<file path="config.mk">
export PLATFORM = asap7
export DESIGN_NAME = load_store_unit
export DESIGN_NICKNAME = d
export VERILOG_FILES = /design/src/rtl/load_store_unit.sv
export SDC_FILE = /design/constraint.sdc
export NUM_CORES = 1
export LEC_CHECK = 0
export BUFFER_PORTS_ARGS = -buffer_cell BUFx2_ASAP7_75t_R
export CAP_MARGIN = 20
export CORE_UTILIZATION = 53
export CORNER = BC
export DETAILED_ROUTE_END_ITERATION = 12
export PLACE_DENSITY = 0.9
export SLEW_MARGIN = 10
export SYNTH_ARGS = -nofsm -noshare
export SYNTH_HDL_FRONTEND = slang
export SYNTH_SLANG_ARGS = --single-unit
export TNS_END_PERCENT = 30
</file>
<file path="constraint.sdc">
# times in ps, capacitances in fF
create_clock -name clock -period 630 [get_ports clock]
set_input_delay 126 -clock clock [delete_from_list [all_inputs] [get_ports clock]]
set_output_delay 126 -clock clock [all_outputs]
set_load 10 [all_outputs]
</file>
<file path="src/rtl/load_store_unit.sv">
// Memory stage of the 5-stage MIPS pipeline: runs loads/stores over a req/ack data-memory port,
// steers big-endian sub-word lanes, extends load data and forwards ALU results to writeback.
module load_store_unit #(
   parameter int unsigned TIMEOUT = 16
) (
   input  logic         clock,
   input  logic         reset_n,
   input  logic         in_valid,
   output logic         in_ready,
   input  logic         in_load,
   input  logic         in_store,
   input  logic [0:1]   in_size,
   input  logic         in_unsigned,
   input  logic [0:31]  in_addr,
   input  logic [0:31]  in_wdata,
   input  logic [0:31]  in_alu,
   input  logic [0:4]   in_rd,
   input  logic         in_we,
   output logic         mem_req,
   output logic         mem_wren,
   output logic [0:31]  mem_addr,
   output logic [0:3]   mem_be,
   output logic [0:31]  mem_wdata,
   input  logic [0:31]  mem_rdata,
   input  logic         mem_ack,
   output logic         wb_valid,
   output logic         wb_we,
   output logic [0:4]   wb_rd,
   output logic [0:31]  wb_data,
   output logic         exc,
   output logic [0:1]   exc_code,
   output logic [0:31]  exc_addr
);

   typedef enum logic {
      S_IDLE = 1'b0,
      S_WAIT = 1'b1
   } state_t;

   localparam logic [0:1] SZ_BYTE = 2'b00;
   localparam logic [0:1] SZ_HALF = 2'b01;
   localparam logic [0:1] SZ_WORD = 2'b10;
   localparam logic [0:1] SZ_ILL  = 2'b11;

   localparam logic [0:1] EXC_MISALIGN = 2'b01;
   localparam logic [0:1] EXC_TIMEOUT  = 2'b10;
   localparam logic [0:1] EXC_ILLEGAL  = 2'b11;

   localparam logic [7:0] LAST_WAIT = 8'(TIMEOUT - 1);

   state_t       state_q, state_d;
   logic [7:0]   cnt_q, cnt_d;
   logic         ld_q, ld_d;
   logic [0:1]   size_q, size_d;
   logic         uns_q, uns_d;
   logic         we_q, we_d;
   logic [0:4]   rd_q, rd_d;
   logic [0:31]  addr_q, addr_d;

   logic         mem_req_q, mem_req_d;
   logic         mem_wren_q, mem_wren_d;
   logic [0:31]  mem_addr_q, mem_addr_d;
   logic [0:3]   mem_be_q, mem_be_d;
   logic [0:31]  mem_wdata_q, mem_wdata_d;
   logic         wb_valid_q, wb_valid_d;
   logic         wb_we_q, wb_we_d;
   logic [0:4]   wb_rd_q, wb_rd_d;
   logic [0:31]  wb_data_q, wb_data_d;
   logic         exc_q, exc_d;
   logic [0:1]   exc_code_q, exc_code_d;
   logic [0:31]  exc_addr_q, exc_addr_d;

   logic         is_mem, is_illegal, is_misaligned;
   logic [0:3]   req_be;
   logic [0:31]  req_wdata;
   logic [0:31]  rd_shift, load_data;

   always_comb begin
      is_mem        = in_load | in_store;
      is_illegal    = (in_load & in_store) | (is_mem & (in_size == SZ_ILL));
      is_misaligned = is_mem & (((in_size == SZ_HALF) & in_addr[31]) |
                                ((in_size == SZ_WORD) & (in_addr[30:31] != 2'b00)));
   end

   // Lane 0 is the most significant byte, so shifting right walks toward higher byte offsets.
   always_comb begin
      case (in_size)
         SZ_BYTE: begin
            req_be    = 4'b1000 >> in_addr[30:31];
            req_wdata = {in_wdata[24:31], 24'h0} >> {in_addr[30:31], 3'b000};
         end
         SZ_HALF: begin
            req_be    = 4'b1100 >> in_addr[30:31];
            req_wdata = {in_wdata[16:31], 16'h0} >> {in_addr[30:31], 3'b000};
         end
         default: begin
            req_be    = 4'b1111;
            req_wdata = in_wdata;
         end
      endcase
   end

   always_comb begin
      rd_shift = mem_rdata << {addr_q[30:31], 3'b000};
      case (size_q)
         SZ_BYTE: load_data = {{24{rd_shift[0] & ~uns_q}}, rd_shift[0:7]};
         SZ_HALF: load_data = {{16{rd_shift[0] & ~uns_q}}, rd_shift[0:15]};
         default: load_data = rd_shift;
      endcase
   end

   always_comb begin
      // NOTE: every _d defaults to its _q (pulses to 0) before any branch, so no path can infer a latch.
      state_d     = state_q;
      cnt_d       = cnt_q;
      ld_d        = ld_q;
      size_d      = size_q;
      uns_d       = uns_q;
      we_d        = we_q;
      rd_d        = rd_q;
      addr_d      = addr_q;
      mem_req_d   = mem_req_q;
      mem_wren_d  = mem_wren_q;
      mem_addr_d  = mem_addr_q;
      mem_be_d    = mem_be_q;
      mem_wdata_d = mem_wdata_q;
      wb_valid_d  = 1'b0;
      wb_we_d     = wb_we_q;
      wb_rd_d     = wb_rd_q;
      wb_data_d   = wb_data_q;
      exc_d       = 1'b0;
      exc_code_d  = exc_code_q;
      exc_addr_d  = exc_addr_q;

      case (state_q)
         S_IDLE: begin
            if (in_valid) begin
               if (is_illegal || is_misaligned) begin
                  wb_valid_d = 1'b1;
                  wb_we_d    = 1'b0;
                  wb_rd_d    = in_rd;
                  exc_d      = 1'b1;
                  exc_code_d = is_illegal ? EXC_ILLEGAL : EXC_MISALIGN;
                  exc_addr_d = in_addr;
               end else if (!is_mem) begin
                  wb_valid_d = 1'b1;
                  wb_we_d    = in_we;
                  wb_rd_d    = in_rd;
                  wb_data_d  = in_alu;
               end else begin
                  state_d     = S_WAIT;
                  cnt_d       = 8'd0;
                  ld_d        = in_load;
                  size_d      = in_size;
                  uns_d       = in_unsigned;
                  we_d        = in_we;
                  rd_d        = in_rd;
                  addr_d      = in_addr;
                  mem_req_d   = 1'b1;
                  mem_wren_d  = in_store;
                  mem_addr_d  = {in_addr[0:29], 2'b00};
                  mem_be_d    = req_be;
                  mem_wdata_d = in_store ? req_wdata : 32'h0;
               end
            end
         end

         S_WAIT: begin
            // An ack in the final counted cycle takes priority over the timeout.
            if (mem_ack) begin
               state_d    = S_IDLE;
               mem_req_d  = 1'b0;
               mem_wren_d = 1'b0;
               wb_valid_d = 1'b1;
               wb_rd_d    = rd_q;
               wb_we_d    = ld_q & we_q;
               if (ld_q) begin
                  wb_data_d = load_data;
               end
            end else if (cnt_q == LAST_WAIT) begin
               state_d    = S_IDLE;
               mem_req_d  = 1'b0;
               mem_wren_d = 1'b0;
               wb_valid_d = 1'b1;
               wb_we_d    = 1'b0;
               wb_rd_d    = rd_q;
               exc_d      = 1'b1;
               exc_code_d = EXC_TIMEOUT;
               exc_addr_d = addr_q;
            end else begin
               cnt_d = cnt_q + 8'd1;
            end
         end

         default: state_d = S_IDLE;
      endcase
   end

   // NOTE: sequential state uses non-blocking assignments so all flops update from pre-edge values.
   always_ff @(posedge clock or negedge reset_n) begin
      if (!reset_n) begin
         state_q     <= S_IDLE;
         cnt_q       <= 8'd0;
         ld_q        <= 1'b0;
         size_q      <= 2'b00;
         uns_q       <= 1'b0;
         we_q        <= 1'b0;
         rd_q        <= 5'd0;
         addr_q      <= 32'h0;
         mem_req_q   <= 1'b0;
         mem_wren_q  <= 1'b0;
         mem_addr_q  <= 32'h0;
         mem_be_q    <= 4'b0000;
         mem_wdata_q <= 32'h0;
         wb_valid_q  <= 1'b0;
         wb_we_q     <= 1'b0;
         wb_rd_q     <= 5'd0;
         wb_data_q   <= 32'h0;
         exc_q       <= 1'b0;
         exc_code_q  <= 2'b00;
         exc_addr_q  <= 32'h0;
      end else begin
         state_q     <= state_d;
         cnt_q       <= cnt_d;
         ld_q        <= ld_d;
         size_q      <= size_d;
         uns_q       <= uns_d;
         we_q        <= we_d;
         rd_q        <= rd_d;
         addr_q      <= addr_d;
         mem_req_q   <= mem_req_d;
         mem_wren_q  <= mem_wren_d;
         mem_addr_q  <= mem_addr_d;
         mem_be_q    <= mem_be_d;
         mem_wdata_q <= mem_wdata_d;
         wb_valid_q  <= wb_valid_d;
         wb_we_q     <= wb_we_d;
         wb_rd_q     <= wb_rd_d;
         wb_data_q   <= wb_data_d;
         exc_q       <= exc_d;
         exc_code_q  <= exc_code_d;
         exc_addr_q  <= exc_addr_d;
      end
   end

   assign in_ready  = (state_q == S_IDLE);
   assign mem_req   = mem_req_q;
   assign mem_wren  = mem_wren_q;
   assign mem_addr  = mem_addr_q;
   assign mem_be    = mem_be_q;
   assign mem_wdata = mem_wdata_q;
   assign wb_valid  = wb_valid_q;
   assign wb_we     = wb_we_q;
   assign wb_rd     = wb_rd_q;
   assign wb_data   = wb_data_q;
   assign exc       = exc_q;
   assign exc_code  = exc_code_q;
   assign exc_addr  = exc_addr_q;

endmodule

</file>
After elaboration in Yosys (flattened, before gate mapping)
Cells that the tools add are included.
- bits of input ports: 143
- output and inout port bits: 145
- register bits: 193
- word-level logic and storage cells: 130
- bitwise logic cells: 13
- shift operators: 5
- eq/ne operators: 17
- reduce and logical (&&, ||, !) cells: 10
- muxes and demuxes: 64
- $add $sub $neg: 1
- operators by type and width (cell ; count):
    $mux W32 ; 10
    $pmux W32 S2 ; 4
    $shr A32 B5 Y32 ; 2
    $mux W8 ; 5
    $shl A32 B5 Y32 ; 1
    $mux W1 ; 25
    $mux W5 ; 5
    $pmux W8 S2 ; 1
    $ne A2 B2 Y1 const B ; 6
    $pmux W1 S2 ; 6
    $reduce_and A4 Y1 ; 3
    $mux W2 ; 5
    $pmux W5 S2 ; 1
    $reduce_and A5 Y1 ; 2
    $add A8 B1 Y8 const B ; 1
    $eq A8 B4 Y1 const B ; 1
    $ne A2 B1 Y1 const B ; 4
    $pmux W4 S2 ; 1
    $shr A4 B2 Y4 const A ; 2
    $and A1 B1 Y1 ; 7
    $ne A3 B2 Y1 const B ; 2
    $eq A2 B1 Y1 const B ; 2
    $eq A2 B2 Y1 const B ; 2
    $logic_not A2 Y1 ; 2
    other kinds (6) ; 10

Logic depth before layout (Yosys ltp)
Gate-level depths: netlist of the first run.
- depth after elaboration: 8
- mapped depth: 9
- mapped depth without buffers: 7

Worst setup path before layout of the first run
OpenSTA, ideal clock, no wires.
- path type: input -> register
- from: input in_addr[31] (netlist name)
- to: register exc_addr_q, in the netlist exc_addr[0]
- stages on the path: 9
- library setup time: 15.2 ps
- data required time: 614.8 ps
- path slack: 338.1 ps
- path buffers: 2
- data arrival time: 276.7 ps
- cells stage by stage: BUFx4f > OA21x2 > OA211x2 > NAND2x1 > AND2x4 > INVx4 > BUFx6f > OA211x2 > AOI21x1
- cells in the longest elaborated chain, start to end: 7
- RTL lines (element ; RTL line ; text):
    start, declared ; 14 ; input logic [0:31] in_addr,
    $reduce_bool A2 Y1 ; 82 ; ((in_size == SZ_WORD) & (in_addr[30:31] != 2'b00)));
    $and A1 B1 Y1 ; 82 ;
    $or A1 B1 Y1 * ; 81 ; is_misaligned = is_mem & (((in_size == SZ_HALF) & in_addr[31]) |
    $and A1 B1 Y1 * ; 81 ;
    $logic_or A1 B1 Y1 * ; 138 ; if (is_illegal || is_misaligned) begin
    $ne A2 B1 Y1 (no source line) * ; n/a ;
    $reduce_and A4 Y1 (no source line) * ; n/a ;
    end signal, assigned ; 242 ; exc_addr_q <= exc_addr_d;
    end, declared ; 71 ; logic [0:31] exc_addr_q, exc_addr_d;
Mark *: on every way between the ends. The rest lies on a longest branch, timed or not.
A chain may end at the register's enable or synchronous reset.

Worst setup path in the final report of the first run
- from: input in_store
- to: register addr_q[13] (netlist name)
- cells in the longest elaborated chain, start to end: 6
- RTL lines (element ; RTL line ; text):
    start, declared ; 11 ; input logic in_store,
    $or A1 B1 Y1 ; 79 ; is_mem = in_load | in_store;
    $and A1 B1 Y1 ; 80 ; is_illegal = (in_load & in_store) | (is_mem & (in_size == SZ_ILL));
    $or A1 B1 Y1 ; 80 ;
    $logic_or A1 B1 Y1 ; 138 ;
    $not A1 Y1 (no source line) ; n/a ;
    $reduce_and A4 Y1 (no source line) * ; n/a ;
    end signal, assigned ; 230 ; addr_q <= addr_d;
    end, declared ; 58 ; logic [0:31] addr_q, addr_d;
Marked as above.

==> impl_metrics.toml, run 1 <==
[hold_path]
worst_hold_path_type = "reg -> reg"

[power_and_ir_drop]
power_uw = 1921
p_leak_uw = 0.08338
vdd_drop_max_uv = 6646
power_density_nw_per_um2 = 10900

[floorplan]
pin_count = 288
coreArea_sq_um = 273.0
dieArea_sq_um = 346.3
rows = 61
start_util_pct = 53.55
die_y_microns = 18.61
die_w_microns = 18.61

[final_layout]
drive_gt1_share_pct = 38.41
areaGrowthSynthToFinish_pct = 20.50
antenna_cells = 0
multi_input_area_sq_um = 67.68
finalNonFillerCells = 1572
regArea_sq_um = 61.79
fin_area_sq_um = 176.2
nets = 1580
n_fill_cell = 1379

[sta]
hold_viol = 0
fmax_mhz = 2775
fin_crit_sh_pct = 57.21
slew-limit-headroom_pct = 10.08
skew_ps = 5.047
worst_pin_slew_ps = 287.7
drv_slew = 0
rsz0062_at_grt = "no"
finalSetupViolations = 0
setup_tns_ps = 0
fin_crit_ps = 360.4
fin_hold_ws_ps = 38.66

[critical_path]
required_ps = 675
crit_chain = "BUFx2, XOR2x2, AND2x2, NAND3x2, BUFx3, AO21x1"
critical-path-top-delay-family = "simple AND/OR/NAND/NOR gates"
arrival_ps = 406
end_kind = "flip-flop"
critical_path_class = "in -> reg"
critPathBufInv = 2
cp_slowest_stage_delay_ps = 90
crit_fanout = 77
start_kind = "input port"
slowest_stage = "NAND3x2"

[route]
via_per_inst = 7.531
drt-m2-wl_mm = 1.096
ant_nets = 0
drt_pass1_iterations = 4
drt_iter0_drc = 436
wl_m4_microns = 588
routedWlPerCell_microns = 2.303
vias = 11839
wl_mm = 3.620
wl_m3_mm = 1.739
drc = 0

[yosys]
synth.most_common_cell = "INVx1"
synth-seq-cells = 163
synthCells = 1072
netlist_area_sq_um = 146.2
ys_seq_area_share_pct = 42.26
synth_top_cell_by_area = "DFFASRHQNx1"
yosysUniqueCellTypes = 40
synth_area_leaders = "DFFASRHQNx1, INVx1, AO21x1"
netlist_top_cells_count = "INVx1, DFFASRHQNx1, BUFx2, AO21x1, AND2x2"
syn_area_per_cell_sq_um = 0.1364
async_flop_share_pct = 100.0
yosysTopAreaCellShare_pct = 42.26
yosys_warnings = 1
ys.flop_type = "DFFASRHQNx1"

[cts]
cts.htree.levels = 4
root_buffer = "BUFx4"
cts_hold_buf = 0
cts_tree = "done"
cts_setup_buffers = 0
clk_pin_slew_ps = 14
clk_path_buf_depth = 2
clock_sinks = 163
cts_buffers = 17
clock_latency_ps = 65
cts-resized-gates = 0

[global_route]
grt_overflow_total = 0
grt_max_degree = 105
track_usage_pct = 12.42
grt_pass1_vias = 10750
grt_first_pass_wirelength_mm = 5.517

[placed_design]
placed_area_sq_um = 170.3
port_buffers = 285
dp_hpwl_mm = 2.668
routabilityCongestion = 0.5672
placed_cells = 1540

[status]
status = "complete, no violations"

[run]
max_cap_violations = 0
path summary, 6_finish.rpt:
path | startpoint | end | slack (ps) | cells after the start
min in group asynchronous | reset_n | exc_addr[3]$_DFFE_PN0P_ | 65 | 1
max reg2reg | addr_q[30]$_DFFE_PN0P_ | wb_data[5]$_DFFE_PN0P_ | 309 | 5
max | in_store | addr_q[13]$_DFFE_PN0P_ | 270 | 6
min reg2reg | mem_req$_DFFE_PN0P_ | mem_req$_DFFE_PN0P_ | 39 | 1
min | mem_req$_DFFE_PN0P_ | mem_req$_DFFE_PN0P_ | 39 | 1
max in group asynchronous | reset_n | addr_q[24]$_DFFE_PN0P_ | 465 | 2
flip-flops by register name, summed over array words and instances (netlist names), 2 cells and up:
name       flops
addr_q        31
cnt_q          8
exc_addr      32
exc_code       2
mem_be         4
mem_wdata     32
rd_q           5
size_q         2
wb_data       32
wb_rd          5
per-layer routing:
| layer | vias to the layer above | part of all wire, % | track usage, % |
|---|---|---|---|
| M1 | 4189 | - | - |
| M2 | 6316 | 30 | 27.51 |
| M3 | 1161 | 48 | 24.80 |
| M4 | 173 | 16 | 4.757 |
| M5 | 0 | 5.4 | 4.266 |
| M6 | 0 | 0 | 0 |
| M7 | - | 0 | 0 |
power breakdown:
part / switching, uW / total (uW) / internal, uW
registers: 102 / 612 / 510
logic: 634 / 952 / 318
clock network: 176 / 357 / 181
area by class of cell:
type                            count  area share [%]
Clock buffer                       19           2.110
Inverter                          189           4.742
Sequential cell                   163           35.07
Timing Repair Buffer              291           12.30
Multi-Input combinational cell    610           38.41
Clock inverter                     13           1.250
Tie cell                          165           4.096
Tap cell                          122           2.019
cells by family after synthesis:
family	synth area share, %
AND/OR/NAND/NOR	14.79
XOR/XNOR	0.2194
AO/OA/AOI/OAI	31.19
buffers and inverters	11.48
flip-flops	42.26
other	0.05983
metrics by stage:
stage / setup WS, ps / utilization [%]
2_1_floorplan: 338.1 / -
3_3_place_gp: 224.0 / 62.24
3_5_place_dp: 222.1 / 62.36
4_1_cts: 283.9 / 64.53
5_1_grt: 274.9 / 64.53
6_report: 269.6 / 64.53
layout by cell type, fill, tap and decap left out, types with 2 or more instances in the layout:
master / instances
OR4x1: 4
OA21x2: 32
DFFASRHQNx1: 163
BUFx8: 2
AO211x2: 2
BUFx10: 16
AO22x1: 25
INVx5: 6
NAND2x1: 76
TIELOx1: 2
AOI221x1: 22
AO222x2: 8
OR3x1: 13
NOR2x1: 11
BUFx6f: 2
AOI21x1: 45
XOR2x2: 2
AO21x1: 88
AO31x2: 18
OR2x2: 24
OAI22x1: 10
AND2x2: 80
BUFx2: 284
INVx4: 3
TIEHIx1: 163
AO221x1: 12
OA211x2: 53
CKINVDCx6p67: 2
BUFx3: 4
INVx1: 185
AND3x1: 30
AO32x1: 34
INVx2: 3
OAI21x1: 7
OA22x2: 7
No activity file was read; power rests on OpenSTA's default activity.
==> inputs of run 2 (changes only) <==
Clock period 630 ps to 360 ps, I/O delays scaled along.
==> impl_metrics.toml, run 2 (same netlist as run 1, synthesis figures left out) <==
[route]
drt_iter0_drc = 402
wl_mm = 3.647
drt_pass1_iterations = 4
routedWlPerCell_microns = 2.301
drc = 0
wl_m3_mm = 1.778
via_per_inst = 7.435
drt-m2-wl_mm = 1.141
vias = 11784
ant_nets = 0
wl_m4_microns = 540

[cts]
cts_tree = "done"
cts_buffers = 17
cts_hold_buf = 0
cts.htree.levels = 4
clock_latency_ps = 63
root_buffer = "BUFx4"
clk_path_buf_depth = 2
cts_setup_buffers = 0
clk_pin_slew_ps = 13
clock_sinks = 163
cts-resized-gates = 0

[critical_path]
crit_chain = "BUFx3, BUFx2"
slowest_stage = "DFFASRHQNx1"
r2r_slack_ps = 98
r2r-end = "wb_data[12]$_DFFE_PN0P_"
end_kind = "output pin"
cp_slowest_stage_delay_ps = 67
critical_path_class = "reg -> out"
start_kind = "flip-flop"
crit_fanout = 30
r2r.worst_path.cells = 4
r2r-start = "state_q$_DFF_PN0_"
arrival_ps = 205
required_ps = 288

[power_and_ir_drop]
vdd_drop_max_uv = 11530
power_uw = 3361
power_density_nw_per_um2 = 19010
p_leak_uw = 0.08446

[global_route]
grt_overflow_total = 0
grt_first_pass_wirelength_mm = 5.622
track_usage_pct = 12.57
grt_max_degree = 75
grt_pass1_vias = 10937

[sta]
fin_crit_sh_pct = 76.96
rsz0062_at_grt = "no"
skew_ps = 3.935
finalSetupViolations = 0
slew-limit-headroom_pct = 35.18
fin_crit_ps = 277.1
hold_viol = 0
fmax_mhz = 3609
worst_pin_slew_ps = 207.4
drv_slew = 0
setup_tns_ps = 0

[final_layout]
drive_gt1_share_pct = 38.96
n_fill_cell = 1356
final_cell_mix = "BUFx2, INVx1, DFFASRHQNx1, TIEHIx1, AO21x1"
fin_util_pct = 64.77
nets = 1593
finalNonFillerCells = 1585
areaGrowthSynthToFinish_pct = 20.95
antenna_cells = 0
layout_commonest_cell = "BUFx2"
fin_area_sq_um = 176.8

[placed_design]
routabilityCongestion = 0.5724
dp_hpwl_mm = 2.744
placed_cells = 1553
placed_area_sq_um = 171.3
port_buffers = 285

[floorplan]
start_util_pct = 53.55
die_w_microns = 18.61
coreArea_sq_um = 273.0
rows = 61
pin_count = 288
die_y_microns = 18.61
dieArea_sq_um = 346.3

[hold_path]
worst_hold_path_type = "in -> async"

[run]
max_cap_violations = 0

[status]
status = "complete, no violations"
[run 2: changes by cell type in the layout (fill, tap and decap cells not counted), sizes merged]
cell / previous run / this run
BUF: 310 / 327
CKINVDC: 4 / 2
INV: 198 / 196
[run 2: worst max path at each step]
stage | startpoint | end | slack [ps] | depth (start not counted)
finish | state_q$_DFF_PN0_ | in_ready | 83 | 2
global route | state_q$_DFF_PN0_ | in_ready | 73 | 2
CTS | state_q$_DFF_PN0_ | in_ready | 77 | 2
detailed placement | in_addr[31] | addr_q[5]$_DFFE_PN0P_ | 68 | 7
global placement | in_addr[31] | addr_q[4]$_DFFE_PN0P_ | 71 | 7
floorplan | in_addr[31] | exc_addr[0]$_DFFE_PN0P_ | 122 | 9
[run 2: stage by stage]
| stage | hold slack (ps) | setup slack (ps) |
|---|---|---|
| global route | 17.31 | 72.75 |
| floorplan | 37.16 | 122.1 |
| detailed placement | 39.32 | 67.61 |
| CTS | 18.49 | 76.71 |
| global placement | 38.93 | 70.95 |
| finish | 18.42 | 82.94 |
[run 2: routing by layer]
metal / part of all wire, % / track usage (%)
M3: 49 / 25.36
M5: 5.1 / 4.007
M6: 0.027 / 0
M2: 31 / 28.08
M7: 0 / 0
M4: 15 / 4.531
[run 2: where the power goes]
group | internal (uW) | switching [uW] | total (uW) | leakage (uW)
Combinational | 555 | 1120 | 1680 | 0.0609
Clock | 347 | 277 | 624 | 0.00467
Sequential | 893 | 165 | 1060 | 0.0189
[run 2: layout make-up]
class                      instances  area (sq um)  share of cell area (%)
multi-input combinational        610         67.68                   38.27
sequential                       163         61.79                   34.94
timing repair buffer             304         22.69                   12.83
inverter                         189         8.354                   4.724
tie                              165         7.217                   4.081
clock buffer                      23         4.330                   2.449
tap                              122         3.558                   2.012
clock inverter                     9         1.225                  0.6926
[run 2: worst max-delay path: cells and delay by family, from the launching register on]
kind / cells / cell delay [ps]
flip-flops: 1 / 67
buffers and inverters: 2 / 73
==> inputs of run 3 (changes only) <==
Settings changed: ABC_AREA from default to 1, PLACE_DENSITY 0.9 to 0.89.
Clock period 360 ps to 290 ps, I/O delays scaled along.
==> impl_metrics.toml, run 3 <==
[yosys]
synth_top_cell_by_area = "DFFASRHQNx1"
synth-seq-cells = 163
ys.flop_type = "DFFASRHQNx1"
synth_area_leaders = "DFFASRHQNx1, NAND2x1, OAI21x1"
syn_area_per_cell_sq_um = 0.1294
yosysTopAreaCellShare_pct = 37.58
yosys_warnings = 1
yosysUniqueCellTypes = 32
ys_seq_area_share_pct = 37.58
async_flop_share_pct = 100.0
synthCells = 1271
netlist_area_sq_um = 164.4
synth.most_common_cell = "NAND2x1"
netlist_top_cells_count = "NAND2x1, INVx1, DFFASRHQNx1, NOR2x1, OAI21x1"

[sta]
skew_ps = 4.367
drv_slew = 0
rsz0062_at_grt = "no"
fin_crit_ps = 271.6
hold_viol = 1
worst_pin_slew_ps = 187.2
slew-limit-headroom_pct = 41.50
setup_tns_ps = 0
finalSetupViolations = 0
fmax_mhz = 3682
fin_crit_sh_pct = 93.65
fin_hold_ws_ps = -0.9398

[floorplan]
die_w_microns = 19.61
dieArea_sq_um = 384.7
rows = 64
die_y_microns = 19.61
pin_count = 288
coreArea_sq_um = 303.3
start_util_pct = 54.22

[critical_path]
crit_fanout = 49
required_ps = 337
start_kind = "flip-flop"
end_kind = "flip-flop"
critical_path_class = "reg -> reg"
arrival_ps = 319

[hold_path]
worst_hold_path_type = "in -> async"

[cts]
clock_sinks = 163
clock_latency_ps = 64
clk_path_buf_depth = 2
cts-resized-gates = 0
cts.htree.levels = 4
cts_hold_buf = 0
root_buffer = "BUFx4"
cts_buffers = 17
clk_pin_slew_ps = 14
cts_setup_buffers = 0
cts_tree = "done"

[final_layout]
layout_commonest_cell = "BUFx2"
final_cell_mix = "BUFx2, NAND2x1, INVx1, DFFASRHQNx1, TIEHIx1"
drive_gt1_share_pct = 27.96
nets = 1811
fin_util_pct = 64.94
antenna_cells = 0
n_fill_cell = 1489
areaGrowthSynthToFinish_pct = 19.77

[status]
status = "finished, violations left"
violations = "hold timing"

[power_and_ir_drop]
p_leak_uw = 0.09889
vdd_drop_max_uv = 7129
power_density_nw_per_um2 = 22390

[global_route]
grt_first_pass_wirelength_mm = 5.795
grt_pass1_vias = 11591
track_usage_pct = 11.61
grt_max_degree = 54
grt_overflow_total = 0

[route]
routedWlPerCell_microns = 2.006
via_per_inst = 6.760
drt_iter0_drc = 212
vias = 12228
drt_pass1_iterations = 4
drc = 0
ant_nets = 0
wl_mm = 3.629

[placed_design]
port_buffers = 285
routabilityCongestion = 0.5799
dp_hpwl_mm = 2.868

[run]
max_cap_violations = 0
[run 3: changes by cell type after synthesis, moves of 22 or more]
| cell | previous run | this run |
|---|---|---|
| NOR2x1 | 11 | 144 |
| OAI21x1 | 7 | 138 |
| NAND2x1 | 76 | 204 |
| AND2x2 | 80 | 19 |
| NAND2x2 | 0 | 59 |
| OA211x2 | 53 | 0 |
| AOI21x1 | 45 | 81 |
| AO32x1 | 34 | 0 |
| AOI22x1 | 1 | 33 |
| AO21x1 | 88 | 60 |
| AO22x1 | 25 | 1 |
| BUFx2 | 96 | 72 |
| AOI221x1 | 22 | 0 |
| OR2x2 | 24 | 2 |
[run 3: report_power, final]
group / switching, uW / leakage, uW / internal, uW
Clock: 379 / 0.00468 / 400
Combinational: 1730 / 0.0755 / 665
Sequential: 150 / 0.0187 / 1090
[run 3: logic make-up (layout without fill, tap and decap cells)]
logic type / after synthesis / count (layout) / share of synthesized area (%)
xor+xnor: 2 / 2 / 0.1951
other cells: 2 / 165 / 0.05321
compound gates: 347 / 347 / 24.08
flops: 163 / 163 / 37.58
buf+inv: 296 / 543 / 10.66
simple gates: 461 / 461 / 27.43
[run 3: through the flow]
step           cells  area (sq um)  power, uW  hold WS (ps)  worst slack [ps]
2_1_floorplan   1434         171.5       3252         37.01             30.86
3_3_place_gp    1777         190.7       3625         38.20             33.82
3_5_place_dp    1777         190.7       3646         38.29             28.07
4_1_cts         1809         196.9       4423         1.449             22.82
5_1_grt         1809         196.9       4530        0.6482             10.20
6_report        1809         196.9       4409       -0.9398             18.41
[run 3: critical path, stage by stage (launching register included)]
cell	delay (ps)
DFFASRHQNx1	62
INVx3	18
BUFx3	53
NAND2x2	66
NOR2x1	20
OAI22x1	12
[run 3: layout make-up]
class	count	area (sq um)	area share (%)
Tie cell	165	7.217	3.665
Clock buffer	19	3.776	1.918
Inverter	193	8.573	4.353
Clock inverter	13	2.435	1.236
Sequential cell	163	61.79	31.38
Tap cell	128	3.732	1.895
Multi-Input combinational cell	810	85.15	43.24
Timing Repair Buffer	318	24.26	12.32
[run 3: path summary, 6_finish.rpt]
| kind | startpoint | endpoint | slack (ps) | cells after the start |
|---|---|---|---|---|
| min | reset_n | addr_q[25]$_DFFE_PN0P_ | -0.9 | 1 |
| max reg2reg | state_q$_DFF_PN0_ | wb_data[14]$_DFFE_PN0P_ | 18 | 5 |
| min reg2reg | rd_q[1]$_DFFE_PN0P_ | rd_q[1]$_DFFE_PN0P_ | 39 | 1 |
| max in group asynchronous | reset_n | wb_data[16]$_DFFE_PN0P_ | 205 | 2 |
| min in group clock | in_addr[21] | addr_q[21]$_DFFE_PN0P_ | 6 | 3 |
| max | state_q$_DFF_PN0_ | wb_data[14]$_DFFE_PN0P_ | 18 | 5 |
[run 3: layer usage]
layer / vias up / global-route usage (%) / wire (microns)
M1: 4577 / - / -
M2: 6534 / 26.32 / 1201
M3: 927 / 23.13 / 1763
M4: 182 / 3.449 / 464
M5: 4 / 3.918 / 191
M6: 4 / 0 / 0
M7: - / 0.2196 / 7
